--- src/rtl/uart_pkg.sv ---
// Shared definitions for the UART receive path: FSM encoding and default
// frame geometry.
package uart_pkg;

    localparam int OVERSAMPLE_DEF = 16;
    localparam int DATA_BITS_DEF  = 8;

    // 100 MHz system clock, 16x oversampling of 9600 baud.
    localparam int CLKS_PER_TICK  = 100_000_000 / (16 * 9600);

    typedef enum logic [2:0] {
        IDLE,
        START,
        DATA,
        PARITY,
        STOP,
        BREAK
    } uart_state_e;

    localparam logic [2:0] ST_IDLE   = IDLE;
    localparam logic [2:0] ST_START  = START;
    localparam logic [2:0] ST_DATA   = DATA;
    localparam logic [2:0] ST_PARITY = PARITY;
    localparam logic [2:0] ST_STOP   = STOP;
    localparam logic [2:0] ST_BREAK  = BREAK;

endpackage

--- src/rtl/uart_sync.sv ---
// Multi-stage synchroniser for the asynchronous serial line; resets to the
// idle (high) level so no false start is seen coming out of reset.
module uart_sync
    import uart_pkg::*;
#(
    parameter int STAGES = 2
) (
    input  logic clk,
    input  logic rst,
    input  logic d,
    output logic q
);

    logic [STAGES-1:0] sync_q;
    logic [STAGES-1:0] sync_d;

    always_comb begin
        sync_d = (sync_q << 1) | STAGES'(d);
    end

    always_ff @(posedge clk or negedge rst) begin
        if (!rst) begin
            sync_q <= '1;
        end else begin
            sync_q <= sync_d;
        end
    end

    assign q = sync_q[STAGES-1];

endmodule

--- src/rtl/uart_rx_sampler.sv ---
// Oversampling UART receiver: mid-bit start validation, LSB-first data,
// stop-bit check. Define UART_RX_PARITY_EN to add an even-parity bit and parity_err.
module uart_rx_sampler
    import uart_pkg::*;
#(
    parameter int DATA_BITS   = DATA_BITS_DEF,
    parameter int OVERSAMPLE  = OVERSAMPLE_DEF,
    parameter int SYNC_STAGES = 2
) (
    input  logic                 clk,
    input  logic                 rst,
    input  logic                 baudrate_clk,
    input  logic                 serial_in,
    output logic [DATA_BITS-1:0] parallel_out,
    output logic                 rx_valid,
    output logic                 frame_err,
    output logic                 rx_busy
`ifdef UART_RX_PARITY_EN
    ,
    output logic                 parity_err
`endif
);

    localparam int CW = $clog2(OVERSAMPLE);
    localparam int BW = (DATA_BITS > 1) ? $clog2(DATA_BITS) : 1;
    localparam logic [CW-1:0] CNT_MID  = CW'(OVERSAMPLE / 2 - 1);
    localparam logic [CW-1:0] CNT_LAST = CW'(OVERSAMPLE - 1);
    localparam logic [BW-1:0] BIT_LAST = BW'(DATA_BITS - 1);

    logic rx_s;

    uart_sync #(.STAGES(SYNC_STAGES)) u_sync (
        .clk (clk),
        .rst (rst),
        .d   (serial_in),
        .q   (rx_s)
    );

    logic [2:0]           state_q, state_d;
    logic [CW-1:0]        cnt_q, cnt_d;
    logic [BW-1:0]        bit_q, bit_d;
    logic [DATA_BITS-1:0] shift_q, shift_d;
    logic [DATA_BITS-1:0] out_q, out_d;
    logic                 valid_q, valid_d;
    logic                 ferr_q, ferr_d;
`ifdef UART_RX_PARITY_EN
    logic                 perr_q, perr_d;
    logic                 par_bad_q, par_bad_d;
`endif

    always_comb begin
        state_d = state_q;
        cnt_d   = cnt_q;
        bit_d   = bit_q;
        shift_d = shift_q;
        out_d   = out_q;
        valid_d = 1'b0;
        ferr_d  = 1'b0;
`ifdef UART_RX_PARITY_EN
        perr_d    = 1'b0;
        par_bad_d = par_bad_q;
`endif
        if (baudrate_clk) begin
            case (state_q)
                ST_IDLE: begin
                    if (!rx_s) begin
                        cnt_d   = '0;
                        state_d = ST_START;
                    end
                end
                ST_START: begin
                    if (cnt_q == CNT_MID) begin
                        if (rx_s) begin
                            state_d = ST_IDLE;
                        end else begin
                            cnt_d   = '0;
                            bit_d   = '0;
                            state_d = ST_DATA;
                        end
                    end else begin
                        cnt_d = cnt_q + CW'(1);
                    end
                end
                ST_DATA: begin
                    if (cnt_q == CNT_LAST) begin
                        cnt_d   = '0;
                        // First received bit drifts down to bit 0 after DATA_BITS shifts.
                        shift_d = {rx_s, shift_q[DATA_BITS-1:1]};
                        if (bit_q == BIT_LAST) begin
`ifdef UART_RX_PARITY_EN
                            state_d = ST_PARITY;
`else
                            state_d = ST_STOP;
`endif
                        end else begin
                            bit_d = bit_q + BW'(1);
                        end
                    end else begin
                        cnt_d = cnt_q + CW'(1);
                    end
                end
`ifdef UART_RX_PARITY_EN
                ST_PARITY: begin
                    if (cnt_q == CNT_LAST) begin
                        cnt_d     = '0;
                        par_bad_d = ^{shift_q, rx_s};
                        state_d   = ST_STOP;
                    end else begin
                        cnt_d = cnt_q + CW'(1);
                    end
                end
`endif
                ST_STOP: begin
                    // Leaving at mid-stop-bit lets a start bit right after it be caught.
                    if (cnt_q == CNT_LAST) begin
                        cnt_d = '0;
                        if (rx_s) begin
                            out_d   = shift_q;
                            valid_d = 1'b1;
`ifdef UART_RX_PARITY_EN
                            perr_d  = par_bad_q;
`endif
                            state_d = ST_IDLE;
                        end else begin
                            ferr_d  = 1'b1;
                            state_d = ST_BREAK;
                        end
                    end else begin
                        cnt_d = cnt_q + CW'(1);
                    end
                end
                ST_BREAK: begin
                    if (rx_s) begin
                        state_d = ST_IDLE;
                    end
                end
                default: begin
                    state_d = ST_IDLE;
                end
            endcase
        end
    end

    always_ff @(posedge clk or negedge rst) begin
        if (!rst) begin
            state_q <= ST_IDLE;
            cnt_q   <= '0;
            bit_q   <= '0;
            shift_q <= '0;
            out_q   <= '0;
            valid_q <= 1'b0;
            ferr_q  <= 1'b0;
`ifdef UART_RX_PARITY_EN
            perr_q    <= 1'b0;
            par_bad_q <= 1'b0;
`endif
        end else begin
            state_q <= state_d;
            cnt_q   <= cnt_d;
            bit_q   <= bit_d;
            shift_q <= shift_d;
            out_q   <= out_d;
            valid_q <= valid_d;
            ferr_q  <= ferr_d;
`ifdef UART_RX_PARITY_EN
            perr_q    <= perr_d;
            par_bad_q <= par_bad_d;
`endif
        end
    end

    assign parallel_out = out_q;
    assign rx_valid     = valid_q;
    assign frame_err    = ferr_q;
    assign rx_busy      = (state_q != ST_IDLE);
`ifdef UART_RX_PARITY_EN
    assign parity_err   = perr_q;
`endif

endmodule

--- config.mk ---
export PLATFORM = ihp-sg13g2
export DESIGN_NAME = uart_rx_sampler
export DESIGN_NICKNAME = d
export VERILOG_FILES = /design/src/rtl/uart_pkg.sv /design/src/rtl/uart_sync.sv /design/src/rtl/uart_rx_sampler.sv
export SDC_FILE = /design/constraint.sdc
export NUM_CORES = 1
export LEC_CHECK = 0
export ABC_AREA = 0
export BUFFER_PORTS_ARGS = -buffer_cell sg13g2_buf_2
export CAP_MARGIN = 0
export CORE_MARGIN = 35
export CORE_UTILIZATION = 55
export CTS_CLUSTER_SIZE = 6
export DETAILED_ROUTE_END_ITERATION = 16
export MAX_ROUTING_LAYER = Metal4
export PLACE_DENSITY = 0.77
export SLEW_MARGIN = 30
export SYNTH_ARGS = -nofsm -noshare
export SYNTH_HDL_FRONTEND = slang
export SYNTH_SLANG_ARGS = --single-unit
--- constraint.sdc ---
create_clock -name clk -period 3 [get_ports clk]
set_input_delay 0.45 -clock clk [delete_from_list [all_inputs] [get_ports clk]]
set_output_delay 0.45 -clock clk [all_outputs]
set_load 0.05 [all_outputs]
==> report_table.html, run 1 <==
<table>
<tr><th>Metric</th><th>Value</th></tr>
<tr><th colspan="2">Power and ir drop</th></tr>
<tr><td>Power density relative to cell area</td><td>376.8 nW/um^2</td></tr>
<tr><td>Worst supply voltage drop on vdd</td><td>0.004288 V</td></tr>
<tr><td>LEAKAGE</td><td>130.1 nW</td></tr>
<tr><td>Power after layout</td><td>1.130 mW</td></tr>
<tr><th colspan="2">Timing</th></tr>
<tr><td>Worst Hold Margin</td><td>0.2008 ns</td></tr>
<tr><td>Final worst setup slack</td><td>1.423 ns</td></tr>
<tr><td>Final critical path time including I/O delays and setup</td><td>1.577 ns</td></tr>
<tr><td>Setup repair after global routing missed its margin</td><td>no</td></tr>
<tr><td>Portion of the clock cycle consumed by the worst path in the final layout</td><td>52.58%</td></tr>
<tr><td>Pins Over Slew Limit</td><td>0</td></tr>
<tr><td>Endpoints failing setup</td><td>0</td></tr>
<tr><td>Total Neg Setup Slack</td><td>0 ns</td></tr>
<tr><td>Headroom to the max-slew limit</td><td>81.07%</td></tr>
<tr><td>Max Clock Freq</td><td>634.0 MHz</td></tr>
<tr><td>Transition time of the tightest slew-check pin</td><td>0.4746 ns</td></tr>
<tr><td>Max-fanout violation count</td><td>0</td></tr>
<tr><td>Worst Clk Skew</td><td>0.002698 ns</td></tr>
<tr><td>Final hold violation count</td><td>0</td></tr>
<tr><th colspan="2">CTS</th></tr>
<tr><td>Post-CTS Hold Fix Bufs</td><td>0</td></tr>
<tr><td>Clock sink total</td><td>30</td></tr>
<tr><td>Clock Latency Late Sink</td><td>0.21 ns</td></tr>
<tr><td>Root buf cell</td><td>buf_4</td></tr>
<tr><td>Post-CTS setup-driven buffer insertion count</td><td>0</td></tr>
<tr><td>TritonCTS clock tree</td><td>built</td></tr>
<tr><td>Post-CTS clock slew at the launch and capture registers of the worst setup and hold paths</td><td>0.04 ns</td></tr>
<tr><td>Buffer depth of the longest clock path</td><td>2</td></tr>
<tr><td>Quantity of gates resized following cts</td><td>0</td></tr>
<tr><td>Number of H-tree levels</td><td>3</td></tr>
<tr><td>Number of buffers created by CTS</td><td>9</td></tr>
<tr><th colspan="2">Synth</th></tr>
<tr><td>Synth Warn #</td><td>1</td></tr>
<tr><td>Average instance area after synthesis</td><td>18.46 um^2</td></tr>
<tr><td>Synthesized net count</td><td>155</td></tr>
<tr><td>Cell count after synthesis</td><td>151</td></tr>
<tr><td>Sequential element share of the synthesized area</td><td>52.74%</td></tr>
<tr><td>Area of the mapped netlist</td><td>2787 um^2</td></tr>
<tr><td>Count of different cell masters after synthesis</td><td>27</td></tr>
<tr><td>Flop and latch count out of synthesis</td><td>30</td></tr>
<tr><th colspan="2">Min path</th></tr>
<tr><td>Worst hold path class</td><td>reg2reg</td></tr>
<tr><td>Worst Hold Depth</td><td>0</td></tr>
<tr><td>Hold path startpoint</td><td>u_sync.sync_q[0]</td></tr>
<tr><td>Worst Hold End</td><td>u_sync.sync_q[1]</td></tr>
<tr><th colspan="2">Worst setup path</th></tr>
<tr><td>Cell at the slowest stage of the critical path</td><td>dfrbpq_1</td></tr>
<tr><td>Worst-path maximum fanout</td><td>7</td></tr>
<tr><td>Length in cells of the worst reg-to-reg path</td><td>5</td></tr>
<tr><td>Critical path launch point</td><td>state_q[1]</td></tr>
<tr><td>Crit path largest cell delay</td><td>0.22 ns</td></tr>
<tr><td>Type of the worst setup path</td><td>reg2out</td></tr>
<tr><td>Ordered cell list for the critical path</td><td>buf_1, nor2_1, nand2b_2, buf_2</td></tr>
<tr><td>Cell family contributing the most delay on the critical path</td><td>simple AND/OR/NAND/NOR gates</td></tr>
<tr><td>Count of buffering cells on the critical path with inverters included</td><td>2</td></tr>
<tr><td>Data required time of the worst path</td><td>2.55 ns</td></tr>
<tr><td>RR Startpoint</td><td>state_q[2]</td></tr>
<tr><td>Sort of element at the end of the critical path</td><td>output port</td></tr>
<tr><td>R2r setup slk</td><td>1.64 ns</td></tr>
<tr><td>Kind of launch point of the worst setup path</td><td>register</td></tr>
<tr><td>Arrival @ worst endpoint</td><td>1.13 ns</td></tr>
<tr><td>Reg-to-reg critical path endpoint</td><td>parallel_out[3]</td></tr>
<tr><th colspan="2">Die</th></tr>
<tr><td>Top-Level Pins</td><td>15</td></tr>
<tr><td>Number of well-tap cells placed</td><td>0</td></tr>
<tr><td>Std-Cell Rows</td><td>18</td></tr>
<tr><td>Die Span Y</td><td>141.2 um</td></tr>
<tr><td>Overall die area</td><td>19930 um^2</td></tr>
<tr><td>Width of the die</td><td>141.2 um</td></tr>
<tr><td>Starting utilization of the core area</td><td>57.66%</td></tr>
<tr><td>Standard cell core area</td><td>4834 um^2</td></tr>
<tr><th colspan="2">Placed design</th></tr>
<tr><td>Weighted congestion reported at the end of routability-driven placement</td><td>0.5791</td></tr>
<tr><td>Placed Instance Area</td><td>2858 um^2</td></tr>
<tr><td>Post-detailed-placement half-perimeter wirelength</td><td>3717 um</td></tr>
<tr><td>Port Buf Inserts</td><td>14</td></tr>
<tr><td>Setup Slack @ Placement</td><td>1.656 ns</td></tr>
<tr><td>Placed cell count</td><td>166</td></tr>
<tr><th colspan="2">Routing</th></tr>
<tr><td>DRC viols</td><td>0</td></tr>
<tr><td>Overall via count from detail_route</td><td>1259</td></tr>
<tr><td>Detailed-route vias per instance</td><td>7.113</td></tr>
<tr><td>Average wire per cell in the routed design</td><td>26.88 um</td></tr>
<tr><td>Drt pass-1 iters</td><td>4</td></tr>
<tr><td>Violation count after the first detailed-routing iteration</td><td>236</td></tr>
<tr><td>Routed WL</td><td>4757 um</td></tr>
<tr><td>Antenna violation net count after detailed routing</td><td>0</td></tr>
<tr><th colspan="2">Finish</th></tr>
<tr><td>Final core utilization</td><td>62.05%</td></tr>
<tr><td>Inserted Diodes</td><td>0</td></tr>
<tr><td>Final Net Count</td><td>181</td></tr>
<tr><td>Share of final-layout standard cells stronger than drive strength 1</td><td>14.12%</td></tr>
<tr><td>Cell area after layout</td><td>2999 um^2</td></tr>
<tr><td>Layout area overhead</td><td>7.617%</td></tr>
<tr><td>Non-filler instance count after layout</td><td>177</td></tr>
<tr><th colspan="2">Global routing</th></tr>
<tr><td>Vias in the first global route</td><td>1286</td></tr>
<tr><td>Pin count of the biggest net entering global routing</td><td>9</td></tr>
<tr><td>Global-route congestion overflow total</td><td>0</td></tr>
<tr><td>Initial antenna violation count</td><td>0</td></tr>
<tr><td>Global-route usage over all layers</td><td>4.809%</td></tr>
<tr><td>First-pass GRT wire length</td><td>7776 um</td></tr>
<tr><th colspan="2">Run status</th></tr>
<tr><td>Status</td><td>finished, final reports clean</td></tr>
<tr><th colspan="2">Run</th></tr>
<tr><td>Max Cap Violations</td><td>0</td></tr>
</table>
worst register-to-register path, stage delays in order, from the launching register on:
cell	delay (ns)
dfrbpq_1	0.22
buf_1	0.17
nor2b_1	0.19
nand4_1	0.27
buf_1	0.22
mux2_1	0.17
layer usage:
layer / track usage [%] / vias up / wire (um)
Metal2: 9.050 / 564 / 2492
Metal1: - / 620 / -
Metal3: 5.131 / 75 / 1908
Metal4: 0.1584 / 0 / 356
Metal5: - / - / 0
layout make-up:
class                           count  area [um^2]
Timing Repair Buffer               25        206.8
Clock buffer                        9        130.6
Clock inverter                      2        10.89
Inverter                            7        38.10
Fill cell                         243         1834
Sequential cell                    30         1470
Multi-Input combinational cell    104         1143
state kept, by name, indices dropped and copies added (netlist names):
register	flops
shift_q	8
cnt_q	4
state_q	3
u_sync.sync_q	2
bit_q	3
rx_valid	1
frame_err	1
parallel_out	8
cell usage in the layout, fill, tap and decap left out, drive strengths merged:
cell / synthesis / final
a21o: 5 / 5
dfrbpq: 30 / 30
o21ai: 9 / 9
nand2b: 4 / 4
nor2b: 4 / 4
a221oi: 3 / 3
nor2: 10 / 10
nand3: 5 / 5
mux2: 15 / 15
or2: 1 / 1
and4: 4 / 4
nor4: 1 / 1
inv: 7 / 9
nand2: 10 / 10
buf: 10 / 34
a21oi: 12 / 12
nor3: 4 / 4
and2: 2 / 2
a22oi: 5 / 5
nand3b: 1 / 1
and3: 1 / 1
or4: 1 / 1
nand4: 7 / 7
how the worst max path moves through the flow:
stage / endpoint / slack (ns) / cells past startpoint
2_1_floorplan: rx_busy / 1.91 / 3
3_3_place_gp: parallel_out[2] / 1.65 / 5
3_5_place_dp: parallel_out[3] / 1.66 / 5
4_1_cts: rx_busy / 1.42 / 4
5_1_grt: rx_busy / 1.34 / 4
6_report: rx_busy / 1.42 / 4
Yosys cell counts:
library cell / count / area share (%)
a21o_1: 5 / 2.3
a21oi_1: 12 / 3.9
a221oi_1: 3 / 1.6
a22oi_1: 5 / 1.9
and2_1: 2 / 0.65
and3_1: 1 / 0.46
and4_1: 4 / 2.1
buf_1: 1 / 0.26
buf_2: 2 / 0.65
buf_4: 6 / 3.1
buf_8: 1 / 0.85
dfrbpq_1: 30 / 53
inv_1: 7 / 1.4
mux2_1: 15 / 9.8
nand2_1: 10 / 2.6
nand2b_1: 3 / 0.98
nand2b_2: 1 / 0.52
nand3_1: 5 / 1.6
nand3b_1: 1 / 0.46
nand4_1: 7 / 2.7
nor2_1: 10 / 2.6
nor2b_1: 4 / 1.3
nor3_1: 4 / 1.3
nor4_1: 1 / 0.39
o21ai_1: 9 / 2.9
or2_2: 1 / 0.39
or4_1: 1 / 0.52
kinds of logic (layout without fill, tap and decap cells):
family	count (synthesis)	after routing	share of synthesized area, %
simple gates	55	55	18.62
compound gates	34	34	12.62
flops	30	30	52.74
buf+inv	17	43	6.250
mux	15	15	9.766
report_power, final:
part | switching (mW) | internal (mW)
registers | 0.0465 | 0.616
clock network | 0.0880 | 0.111
logic | 0.166 | 0.102
total | 0.301 | 0.829
No activity file was read; power rests on OpenSTA's default activity.
==> run 2, diff against run 1 <==
--- a/config.mk
+++ b/config.mk
@@ -5,11 +5,11 @@
 export SDC_FILE = /design/constraint.sdc
 export NUM_CORES = 1
 export LEC_CHECK = 0
-export ABC_AREA = 0
+export ABC_AREA = 1
 export BUFFER_PORTS_ARGS = -buffer_cell sg13g2_buf_2
 export CAP_MARGIN = 0
 export CORE_MARGIN = 35
-export CORE_UTILIZATION = 55
+export CORE_UTILIZATION = 52
 export CTS_CLUSTER_SIZE = 6
 export DETAILED_ROUTE_END_ITERATION = 16
 export MAX_ROUTING_LAYER = Metal4
==> constraint.sdc (replaced) <==
create_clock -name clk -period 1.4 [get_ports clk]
set_input_delay 0.21 -clock clk [delete_from_list [all_inputs] [get_ports clk]]
set_output_delay 0.21 -clock clk [all_outputs]
set_load 0.05 [all_outputs]
==> run 2 against run 1 <==
- utilization fell by 1.1 points
- wire length fell by 9.6%
- final cell count rose by 16%
- worst setup slack got worse by 1.2 ns
- critical path type unchanged
- critical endpoint unchanged
==> report_table.html, run 2 <==
<table>
<tr><th>Metric</th><th>Value</th></tr>
<tr><th colspan="2">Worst setup path</th></tr>
<tr><td>Cell at the slowest stage of the critical path</td><td>dfrbpq_1</td></tr>
<tr><td>Type of the worst setup path</td><td>reg2out</td></tr>
<tr><td>Cell family contributing the most delay on the critical path</td><td>buffers and inverters</td></tr>
<tr><td>Count of buffering cells on the critical path with inverters included</td><td>2</td></tr>
<tr><td>Ordered cell list for the critical path</td><td>inv_1, nand2_1, buf_2</td></tr>
<tr><td>Worst-path maximum fanout</td><td>7</td></tr>
<tr><td>Length in cells of the worst reg-to-reg path</td><td>7</td></tr>
<tr><td>Sort of element at the end of the critical path</td><td>output port</td></tr>
<tr><td>Arrival @ worst endpoint</td><td>0.95 ns</td></tr>
<tr><td>Kind of launch point of the worst setup path</td><td>register</td></tr>
<tr><td>Reg-to-reg critical path endpoint</td><td>cnt_q[3]</td></tr>
<tr><td>R2r setup slk</td><td>0.30 ns</td></tr>
<tr><td>RR Startpoint</td><td>state_q[0]</td></tr>
<tr><td>Data required time of the worst path</td><td>1.19 ns</td></tr>
<tr><td>Crit path largest cell delay</td><td>0.25 ns</td></tr>
<tr><th colspan="2">Die</th></tr>
<tr><td>Die Span Y</td><td>141.6 um</td></tr>
<tr><td>Std-Cell Rows</td><td>18</td></tr>
<tr><td>Standard cell core area</td><td>4866 um^2</td></tr>
<tr><td>Number of well-tap cells placed</td><td>0</td></tr>
<tr><td>Top-Level Pins</td><td>15</td></tr>
<tr><td>Starting utilization of the core area</td><td>54.81%</td></tr>
<tr><td>Overall die area</td><td>20060 um^2</td></tr>
<tr><td>Width of the die</td><td>141.6 um</td></tr>
<tr><th colspan="2">CTS</th></tr>
<tr><td>Post-CTS Hold Fix Bufs</td><td>0</td></tr>
<tr><td>Quantity of gates resized following cts</td><td>0</td></tr>
<tr><td>Number of H-tree levels</td><td>3</td></tr>
<tr><td>Post-CTS setup-driven buffer insertion count</td><td>0</td></tr>
<tr><td>TritonCTS clock tree</td><td>built</td></tr>
<tr><td>Root buf cell</td><td>buf_4</td></tr>
<tr><td>Clock sink total</td><td>30</td></tr>
<tr><td>Clock Latency Late Sink</td><td>0.21 ns</td></tr>
<tr><td>Buffer depth of the longest clock path</td><td>2</td></tr>
<tr><td>Post-CTS clock slew at the launch and capture registers of the worst setup and hold paths</td><td>0.03 ns</td></tr>
<tr><td>Number of buffers created by CTS</td><td>9</td></tr>
<tr><th colspan="2">Routing</th></tr>
<tr><td>Violation count after the first detailed-routing iteration</td><td>86</td></tr>
<tr><td>DRC viols</td><td>0</td></tr>
<tr><td>Drt pass-1 iters</td><td>4</td></tr>
<tr><td>Average wire per cell in the routed design</td><td>20.88 um</td></tr>
<tr><td>Antenna violation net count after detailed routing</td><td>0</td></tr>
<tr><td>Overall via count from detail_route</td><td>1204</td></tr>
<tr><td>Routed WL</td><td>4301 um</td></tr>
<tr><td>Detailed-route vias per instance</td><td>5.845</td></tr>
<tr><th colspan="2">Placed design</th></tr>
<tr><td>Port Buf Inserts</td><td>14</td></tr>
<tr><td>Post-detailed-placement half-perimeter wirelength</td><td>3441 um</td></tr>
<tr><td>Weighted congestion reported at the end of routability-driven placement</td><td>0.5935</td></tr>
<tr><td>Setup Slack @ Placement</td><td>0.3074 ns</td></tr>
<tr><th colspan="2">Timing</th></tr>
<tr><td>Transition time of the tightest slew-check pin</td><td>0.2382 ns</td></tr>
<tr><td>Pins Over Slew Limit</td><td>0</td></tr>
<tr><td>Worst Clk Skew</td><td>0.004226 ns</td></tr>
<tr><td>Total Neg Setup Slack</td><td>0 ns</td></tr>
<tr><td>Max Clock Freq</td><td>863.4 MHz</td></tr>
<tr><td>Final hold violation count</td><td>0</td></tr>
<tr><td>Final worst setup slack</td><td>0.2418 ns</td></tr>
<tr><td>Max-fanout violation count</td><td>0</td></tr>
<tr><td>Endpoints failing setup</td><td>0</td></tr>
<tr><td>Portion of the clock cycle consumed by the worst path in the final layout</td><td>82.73%</td></tr>
<tr><td>Final critical path time including I/O delays and setup</td><td>1.158 ns</td></tr>
<tr><td>Headroom to the max-slew limit</td><td>90.50%</td></tr>
<tr><td>Setup repair after global routing missed its margin</td><td>no</td></tr>
<tr><th colspan="2">Synth</th></tr>
<tr><td>Average instance area after synthesis</td><td>15.24 um^2</td></tr>
<tr><td>Synthesized net count</td><td>179</td></tr>
<tr><td>Library cell with the highest instance count after synthesis</td><td>nand2_1</td></tr>
<tr><td>Synth Warn #</td><td>1</td></tr>
<tr><td>Leading post-synthesis cells by instance count</td><td>47 x nand2_1, 30 x dfrbpq_1, 27 x inv_1</td></tr>
<tr><td>Post-synth top flop</td><td>dfrbpq_1</td></tr>
<tr><td>Flop and latch count out of synthesis</td><td>30</td></tr>
<tr><td>Count of different cell masters after synthesis</td><td>20</td></tr>
<tr><td>Cell taking the most area after synthesis</td><td>dfrbpq_1</td></tr>
<tr><td>Cell count after synthesis</td><td>175</td></tr>
<tr><td>Area of the mapped netlist</td><td>2667 um^2</td></tr>
<tr><td>Sequential element share of the synthesized area</td><td>55.10%</td></tr>
<tr><td>Cell types occupying the most area after synthesis</td><td>dfrbpq_1 55%, nand2_1 13%, o21ai_1 7.8%</td></tr>
<tr><td>Share of the synthesized area in the top cell type</td><td>55.10%</td></tr>
<tr><th colspan="2">Global routing</th></tr>
<tr><td>Global-route usage over all layers</td><td>4.288%</td></tr>
<tr><td>Vias in the first global route</td><td>1191</td></tr>
<tr><td>First-pass GRT wire length</td><td>7012 um</td></tr>
<tr><td>Initial antenna violation count</td><td>0</td></tr>
<tr><td>Pin count of the biggest net entering global routing</td><td>9</td></tr>
<tr><td>Global-route congestion overflow total</td><td>0</td></tr>
<tr><th colspan="2">Power and ir drop</th></tr>
<tr><td>LEAKAGE</td><td>129.2 nW</td></tr>
<tr><td>Power density relative to cell area</td><td>742.4 nW/um^2</td></tr>
<tr><td>Power after layout</td><td>2.201 mW</td></tr>
<tr><td>Worst supply voltage drop on vdd</td><td>0.009707 V</td></tr>
<tr><th colspan="2">Finish</th></tr>
<tr><td>Leading cell type in the layout, fill and taps excluded</td><td>nand2_1</td></tr>
<tr><td>Layout filler cell count</td><td>268</td></tr>
<tr><td>Share of final-layout standard cells stronger than drive strength 1</td><td>16.99%</td></tr>
<tr><td>Commonest cells after routing, fill and taps aside</td><td>47 x nand2_1, 30 x dfrbpq_1, 29 x inv_1, 23 x o21ai_1, 14 x buf_2</td></tr>
<tr><td>Final Net Count</td><td>210</td></tr>
<tr><td>Layout area overhead</td><td>11.16%</td></tr>
<tr><td>Inserted Diodes</td><td>0</td></tr>
<tr><th colspan="2">Min path</th></tr>
<tr><td>Worst hold path class</td><td>in2reg</td></tr>
<tr><td>Hold path startpoint</td><td>serial_in</td></tr>
<tr><td>Worst Hold End</td><td>u_sync.sync_q[0]</td></tr>
<tr><td>Worst Hold Depth</td><td>2</td></tr>
<tr><th colspan="2">Run</th></tr>
<tr><td>Max Cap Violations</td><td>0</td></tr>
<tr><th colspan="2">Run status</th></tr>
<tr><td>Status</td><td>finished, final reports clean</td></tr>
</table>
[run 2: layout make-up]
class                           count  area, um^2  share of cell area, %
Inverter                           27       147.0                  4.957
Timing Repair Buffer               22       185.1                  6.242
Clock buffer                        9       130.6                  4.406
Sequential cell                    30        1470                  49.57
Clock inverter                      2       10.89                 0.3672
Multi-Input combinational cell    116        1022                  34.46
[run 2: cells by family after synthesis]
logic type	after synthesis	share of synthesized area, %
muxes	1	0.6803
xor gates and xnor gates	1	0.5442
buffers and inverters	29	6.599
DFF	30	55.10
AOI/OAI and AO/OA	31	11.02
and+or+nand+nor	83	26.05
[run 2: power breakdown]
part           total, mW  switching (mW)  internal (mW)
Sequential          1.31          0.0604           1.25
Combinational      0.458           0.309          0.150
Clock              0.429           0.190          0.239
[run 2: how the worst max path moves through the flow]
stage	startpoint	endpoint	slack, ns	depth (start not counted)
2_1_floorplan	state_q[1]	cnt_q[1]	0.34	5
3_5_place_dp	state_q[0]	cnt_q[3]	0.31	7
6_report	state_q[2]	rx_busy	0.24	3
5_1_grt	state_q[2]	rx_busy	0.15	3
4_1_cts	state_q[2]	rx_busy	0.24	3
3_3_place_gp	state_q[1]	parallel_out[3]	0.36	6
[run 2: per-stage QoR]
stage | cells | cell area (um^2) | hold WS (ns) | utilization [%]
4_1_cts | 206 | 2965 | 0.09569 | 60.92
3_3_place_gp | 195 | 2823 | 0.1871 | 58.02
5_1_grt | 206 | 2965 | 0.08462 | 60.92
3_5_place_dp | 195 | 2823 | 0.1867 | 58.02
2_1_floorplan | 175 | 2667 | 0.1836 | -
6_report | 206 | 2965 | 0.1073 | 60.92
[run 2: metal layers]
metal | GRT usage [%] | share of wire, % | vias up | routed length, um
Metal1 | - | - | 645 | -
Metal2 | 7.594 | 53 | 541 | 2294
Metal3 | 5.061 | 45 | 18 | 1930
Metal4 | 0 | 1.8 | 0 | 76
Metal5 | - | 0 | - | 0
==> run 3, diff against run 2 <==
--- a/config.mk
+++ b/config.mk
@@ -5,7 +5,7 @@
 export SDC_FILE = /design/constraint.sdc
 export NUM_CORES = 1
 export LEC_CHECK = 0
-export ABC_AREA = 1
+export ABC_AREA = 0
 export BUFFER_PORTS_ARGS = -buffer_cell sg13g2_buf_2
 export CAP_MARGIN = 0
 export CORE_MARGIN = 35
@@ -13,7 +13,7 @@
 export CTS_CLUSTER_SIZE = 6
 export DETAILED_ROUTE_END_ITERATION = 16
 export MAX_ROUTING_LAYER = Metal4
-export PLACE_DENSITY = 0.77
+export PLACE_DENSITY = 0.76
 export SLEW_MARGIN = 30
 export SYNTH_ARGS = -nofsm -noshare
 export SYNTH_HDL_FRONTEND = slang
==> constraint.sdc (replaced) <==
create_clock -name clk -period 1 [get_ports clk]
set_input_delay 0.15 -clock clk [delete_from_list [all_inputs] [get_ports clk]]
set_output_delay 0.15 -clock clk [all_outputs]
set_load 0.05 [all_outputs]
==> run 3 against run 2 <==
- the flow now finishes with violations (setup timing)
- final cell count rose by 8.7%
- first-iteration DRC count rose by 27%
- register-to-register slack worse by 0.32 ns
- non-clock buffer count is 50 higher
- sequential power is 49% higher
- via count grew 22%
- wire length up 38%
- sequential share of layout area shrank 8.7 points
- hold slack worse by 0.062 ns
==> report_table.html, run 3 (synthesis results as in run 1) <==
<table>
<tr><th>Metric</th><th>Value</th></tr>
<tr><th colspan="2">Worst setup path</th></tr>
<tr><td>R2r setup slk</td><td>-0.02 ns</td></tr>
<tr><td>Data required time of the worst path</td><td>1.08 ns</td></tr>
<tr><td>RR Startpoint</td><td>state_q[0]</td></tr>
<tr><td>Length in cells of the worst reg-to-reg path</td><td>5</td></tr>
<tr><td>Sort of element at the end of the critical path</td><td>register</td></tr>
<tr><td>Worst-path maximum fanout</td><td>6</td></tr>
<tr><td>Critical path launch point</td><td>state_q[0]</td></tr>
<tr><td>Reg-to-reg critical path endpoint</td><td>cnt_q[1]</td></tr>
<tr><td>Arrival @ worst endpoint</td><td>1.10 ns</td></tr>
<tr><td>Kind of launch point of the worst setup path</td><td>register</td></tr>
<tr><td>Type of the worst setup path</td><td>reg2reg</td></tr>
<tr><th colspan="2">Timing</th></tr>
<tr><td>Final hold violation count</td><td>0</td></tr>
<tr><td>Transition time of the tightest slew-check pin</td><td>0.2432 ns</td></tr>
<tr><td>Worst Clk Skew</td><td>0.004360 ns</td></tr>
<tr><td>Setup repair after global routing missed its margin</td><td>yes</td></tr>
<tr><td>Max Clock Freq</td><td>980.8 MHz</td></tr>
<tr><td>Endpoints failing setup</td><td>2</td></tr>
<tr><td>Headroom to the max-slew limit</td><td>90.30%</td></tr>
<tr><td>Max-fanout violation count</td><td>0</td></tr>
<tr><td>Pins Over Slew Limit</td><td>0</td></tr>
<tr><td>Final critical path time including I/O delays and setup</td><td>1.020 ns</td></tr>
<tr><td>Portion of the clock cycle consumed by the worst path in the final layout</td><td>102.0%</td></tr>
<tr><td>Worst Hold Margin</td><td>0.04513 ns</td></tr>
<tr><td>Final worst setup slack</td><td>-0.01954 ns</td></tr>
<tr><th colspan="2">CTS</th></tr>
<tr><td>Buffer depth of the longest clock path</td><td>2</td></tr>
<tr><td>Number of H-tree levels</td><td>3</td></tr>
<tr><td>Number of buffers created by CTS</td><td>9</td></tr>
<tr><td>TritonCTS clock tree</td><td>built</td></tr>
<tr><td>Clock sink total</td><td>30</td></tr>
<tr><td>Post-CTS clock slew at the launch and capture registers of the worst setup and hold paths</td><td>0.04 ns</td></tr>
<tr><td>Root buf cell</td><td>buf_4</td></tr>
<tr><td>Clock Latency Late Sink</td><td>0.21 ns</td></tr>
<tr><td>Post-CTS Hold Fix Bufs</td><td>0</td></tr>
<tr><th colspan="2">Die</th></tr>
<tr><td>Standard cell core area</td><td>4964 um^2</td></tr>
<tr><td>Overall die area</td><td>20510 um^2</td></tr>
<tr><td>Number of well-tap cells placed</td><td>0</td></tr>
<tr><td>Die Span Y</td><td>143.2 um</td></tr>
<tr><td>Width of the die</td><td>143.2 um</td></tr>
<tr><td>Top-Level Pins</td><td>15</td></tr>
<tr><td>Std-Cell Rows</td><td>18</td></tr>
<tr><td>Starting utilization of the core area</td><td>56.14%</td></tr>
<tr><th colspan="2">Min path</th></tr>
<tr><td>Worst Hold Depth</td><td>2</td></tr>
<tr><td>Hold path startpoint</td><td>serial_in</td></tr>
<tr><td>Worst Hold End</td><td>u_sync.sync_q[0]</td></tr>
<tr><td>Worst hold path class</td><td>in2reg</td></tr>
<tr><th colspan="2">Finish</th></tr>
<tr><td>Share of final-layout standard cells stronger than drive strength 1</td><td>25.89%</td></tr>
<tr><td>Footprint of the multi-input gates</td><td>1198 um^2</td></tr>
<tr><td>Layout filler cell count</td><td>216</td></tr>
<tr><td>Cell area after layout</td><td>3612 um^2</td></tr>
<tr><td>Final Net Count</td><td>228</td></tr>
<tr><td>Layout area overhead</td><td>29.62%</td></tr>
<tr><td>FF+latch area</td><td>1475 um^2</td></tr>
<tr><td>Final core utilization</td><td>72.77%</td></tr>
<tr><td>Commonest cells after routing, fill and taps aside</td><td>39 x buf_1, 27 x dfrbpq_1, 21 x buf_2, 15 x mux2_1, 11 x buf_4</td></tr>
<tr><td>Inserted Diodes</td><td>0</td></tr>
<tr><td>Leading cell type in the layout, fill and taps excluded</td><td>buf_1</td></tr>
<tr><th colspan="2">Run</th></tr>
<tr><td>Max Cap Violations</td><td>0</td></tr>
<tr><th colspan="2">Placed design</th></tr>
<tr><td>Placed Instance Area</td><td>3135 um^2</td></tr>
<tr><td>Post-detailed-placement half-perimeter wirelength</td><td>3967 um</td></tr>
<tr><td>Setup Slack @ Placement</td><td>-0.1054 ns</td></tr>
<tr><td>Port Buf Inserts</td><td>14</td></tr>
<tr><td>Weighted congestion reported at the end of routability-driven placement</td><td>0.6003</td></tr>
<tr><th colspan="2">Routing</th></tr>
<tr><td>Average wire per cell in the routed design</td><td>26.48 um</td></tr>
<tr><td>Detailed-route vias per instance</td><td>6.540</td></tr>
<tr><td>Drt pass-1 iters</td><td>4</td></tr>
<tr><td>Violation count after the first detailed-routing iteration</td><td>109</td></tr>
<tr><td>Routed WL</td><td>5931 um</td></tr>
<tr><td>Antenna violation net count after detailed routing</td><td>0</td></tr>
<tr><td>DRC viols</td><td>0</td></tr>
<tr><td>Overall via count from detail_route</td><td>1465</td></tr>
<tr><th colspan="2">Global routing</th></tr>
<tr><td>Initial antenna violation count</td><td>0</td></tr>
<tr><td>Vias in the first global route</td><td>1402</td></tr>
<tr><td>First-pass GRT wire length</td><td>8388 um</td></tr>
<tr><td>Global-route congestion overflow total</td><td>0</td></tr>
<tr><td>Global-route usage over all layers</td><td>5.006%</td></tr>
<tr><td>Pin count of the biggest net entering global routing</td><td>9</td></tr>
<tr><th colspan="2">Run status</th></tr>
<tr><td>Violations in the final reports</td><td>setup timing</td></tr>
<tr><td>Status</td><td>finished, violations left</td></tr>
<tr><th colspan="2">Power and ir drop</th></tr>
<tr><td>Power after layout</td><td>4.028 mW</td></tr>
<tr><td>LEAKAGE</td><td>110.9 nW</td></tr>
<tr><td>Power density relative to cell area</td><td>1115 nW/um^2</td></tr>
<tr><td>Worst supply voltage drop on vdd</td><td>0.009113 V</td></tr>
</table>
==> run 3: report_power, final <==
group / total, mW / internal, mW / switching (mW)
Sequential: 1.95 / 1.85 / 0.0917
Combinational: 1.47 / 0.731 / 0.742
Clock: 0.609 / 0.334 / 0.275
Total: 4.03 / 2.92 / 1.11
==> run 3: how the worst max path moves through the flow <==
stage,slack [ns],to
2_1_floorplan,0.004,cnt_q[1]
3_3_place_gp,0.009,cnt_q[1]
3_5_place_dp,-0.11,cnt_q[1]
4_1_cts,-0.008,rx_busy
5_1_grt,-0.07,cnt_q[1]
6_report,-0.02,cnt_q[1]
==> run 3: layout make-up <==
class                      instances  area share, %
sequential                        30          40.83
multi-input combinational        104          33.15
timing repair buffer              72          21.04
clock buffer                       9          3.616
inverter                           7          1.055
clock inverter                     2         0.3014
==> run 3: critical path: stages, from the launching register on <==
cell and delay, ns:
dfrbpq_2 0.21, buf_2 0.09, or2_2 0.16, a21oi_2 0.13, nand4_1 0.19, nand4_1 0.11
==> run 3: routing by layer <==
metal   global-route usage, %  vias up  routed length [um]
Metal1                      -      712                   -
Metal2                  9.047      670                3072
Metal3                  5.769       83                2377
Metal4                      0        0                 480
Metal5                      -        -                   0
==> run 3: metrics by stage <==
stage / setup TNS (ns) / std cells
3_3_place_gp: 0 / 196
3_5_place_dp: -0.2429 / 196
4_1_cts: -0.008135 / 214
5_1_grt: -0.3744 / 224
6_report: -0.02381 / 224
2_1_floorplan: 0 / 151
==> run 3: timing repair <==
action | CTS | global route
gates resized for setup | 10 | 27
pin swaps | 5 | 18
endpoints found under the setup margin | 7 | 26
setup buffers | 7 | 10
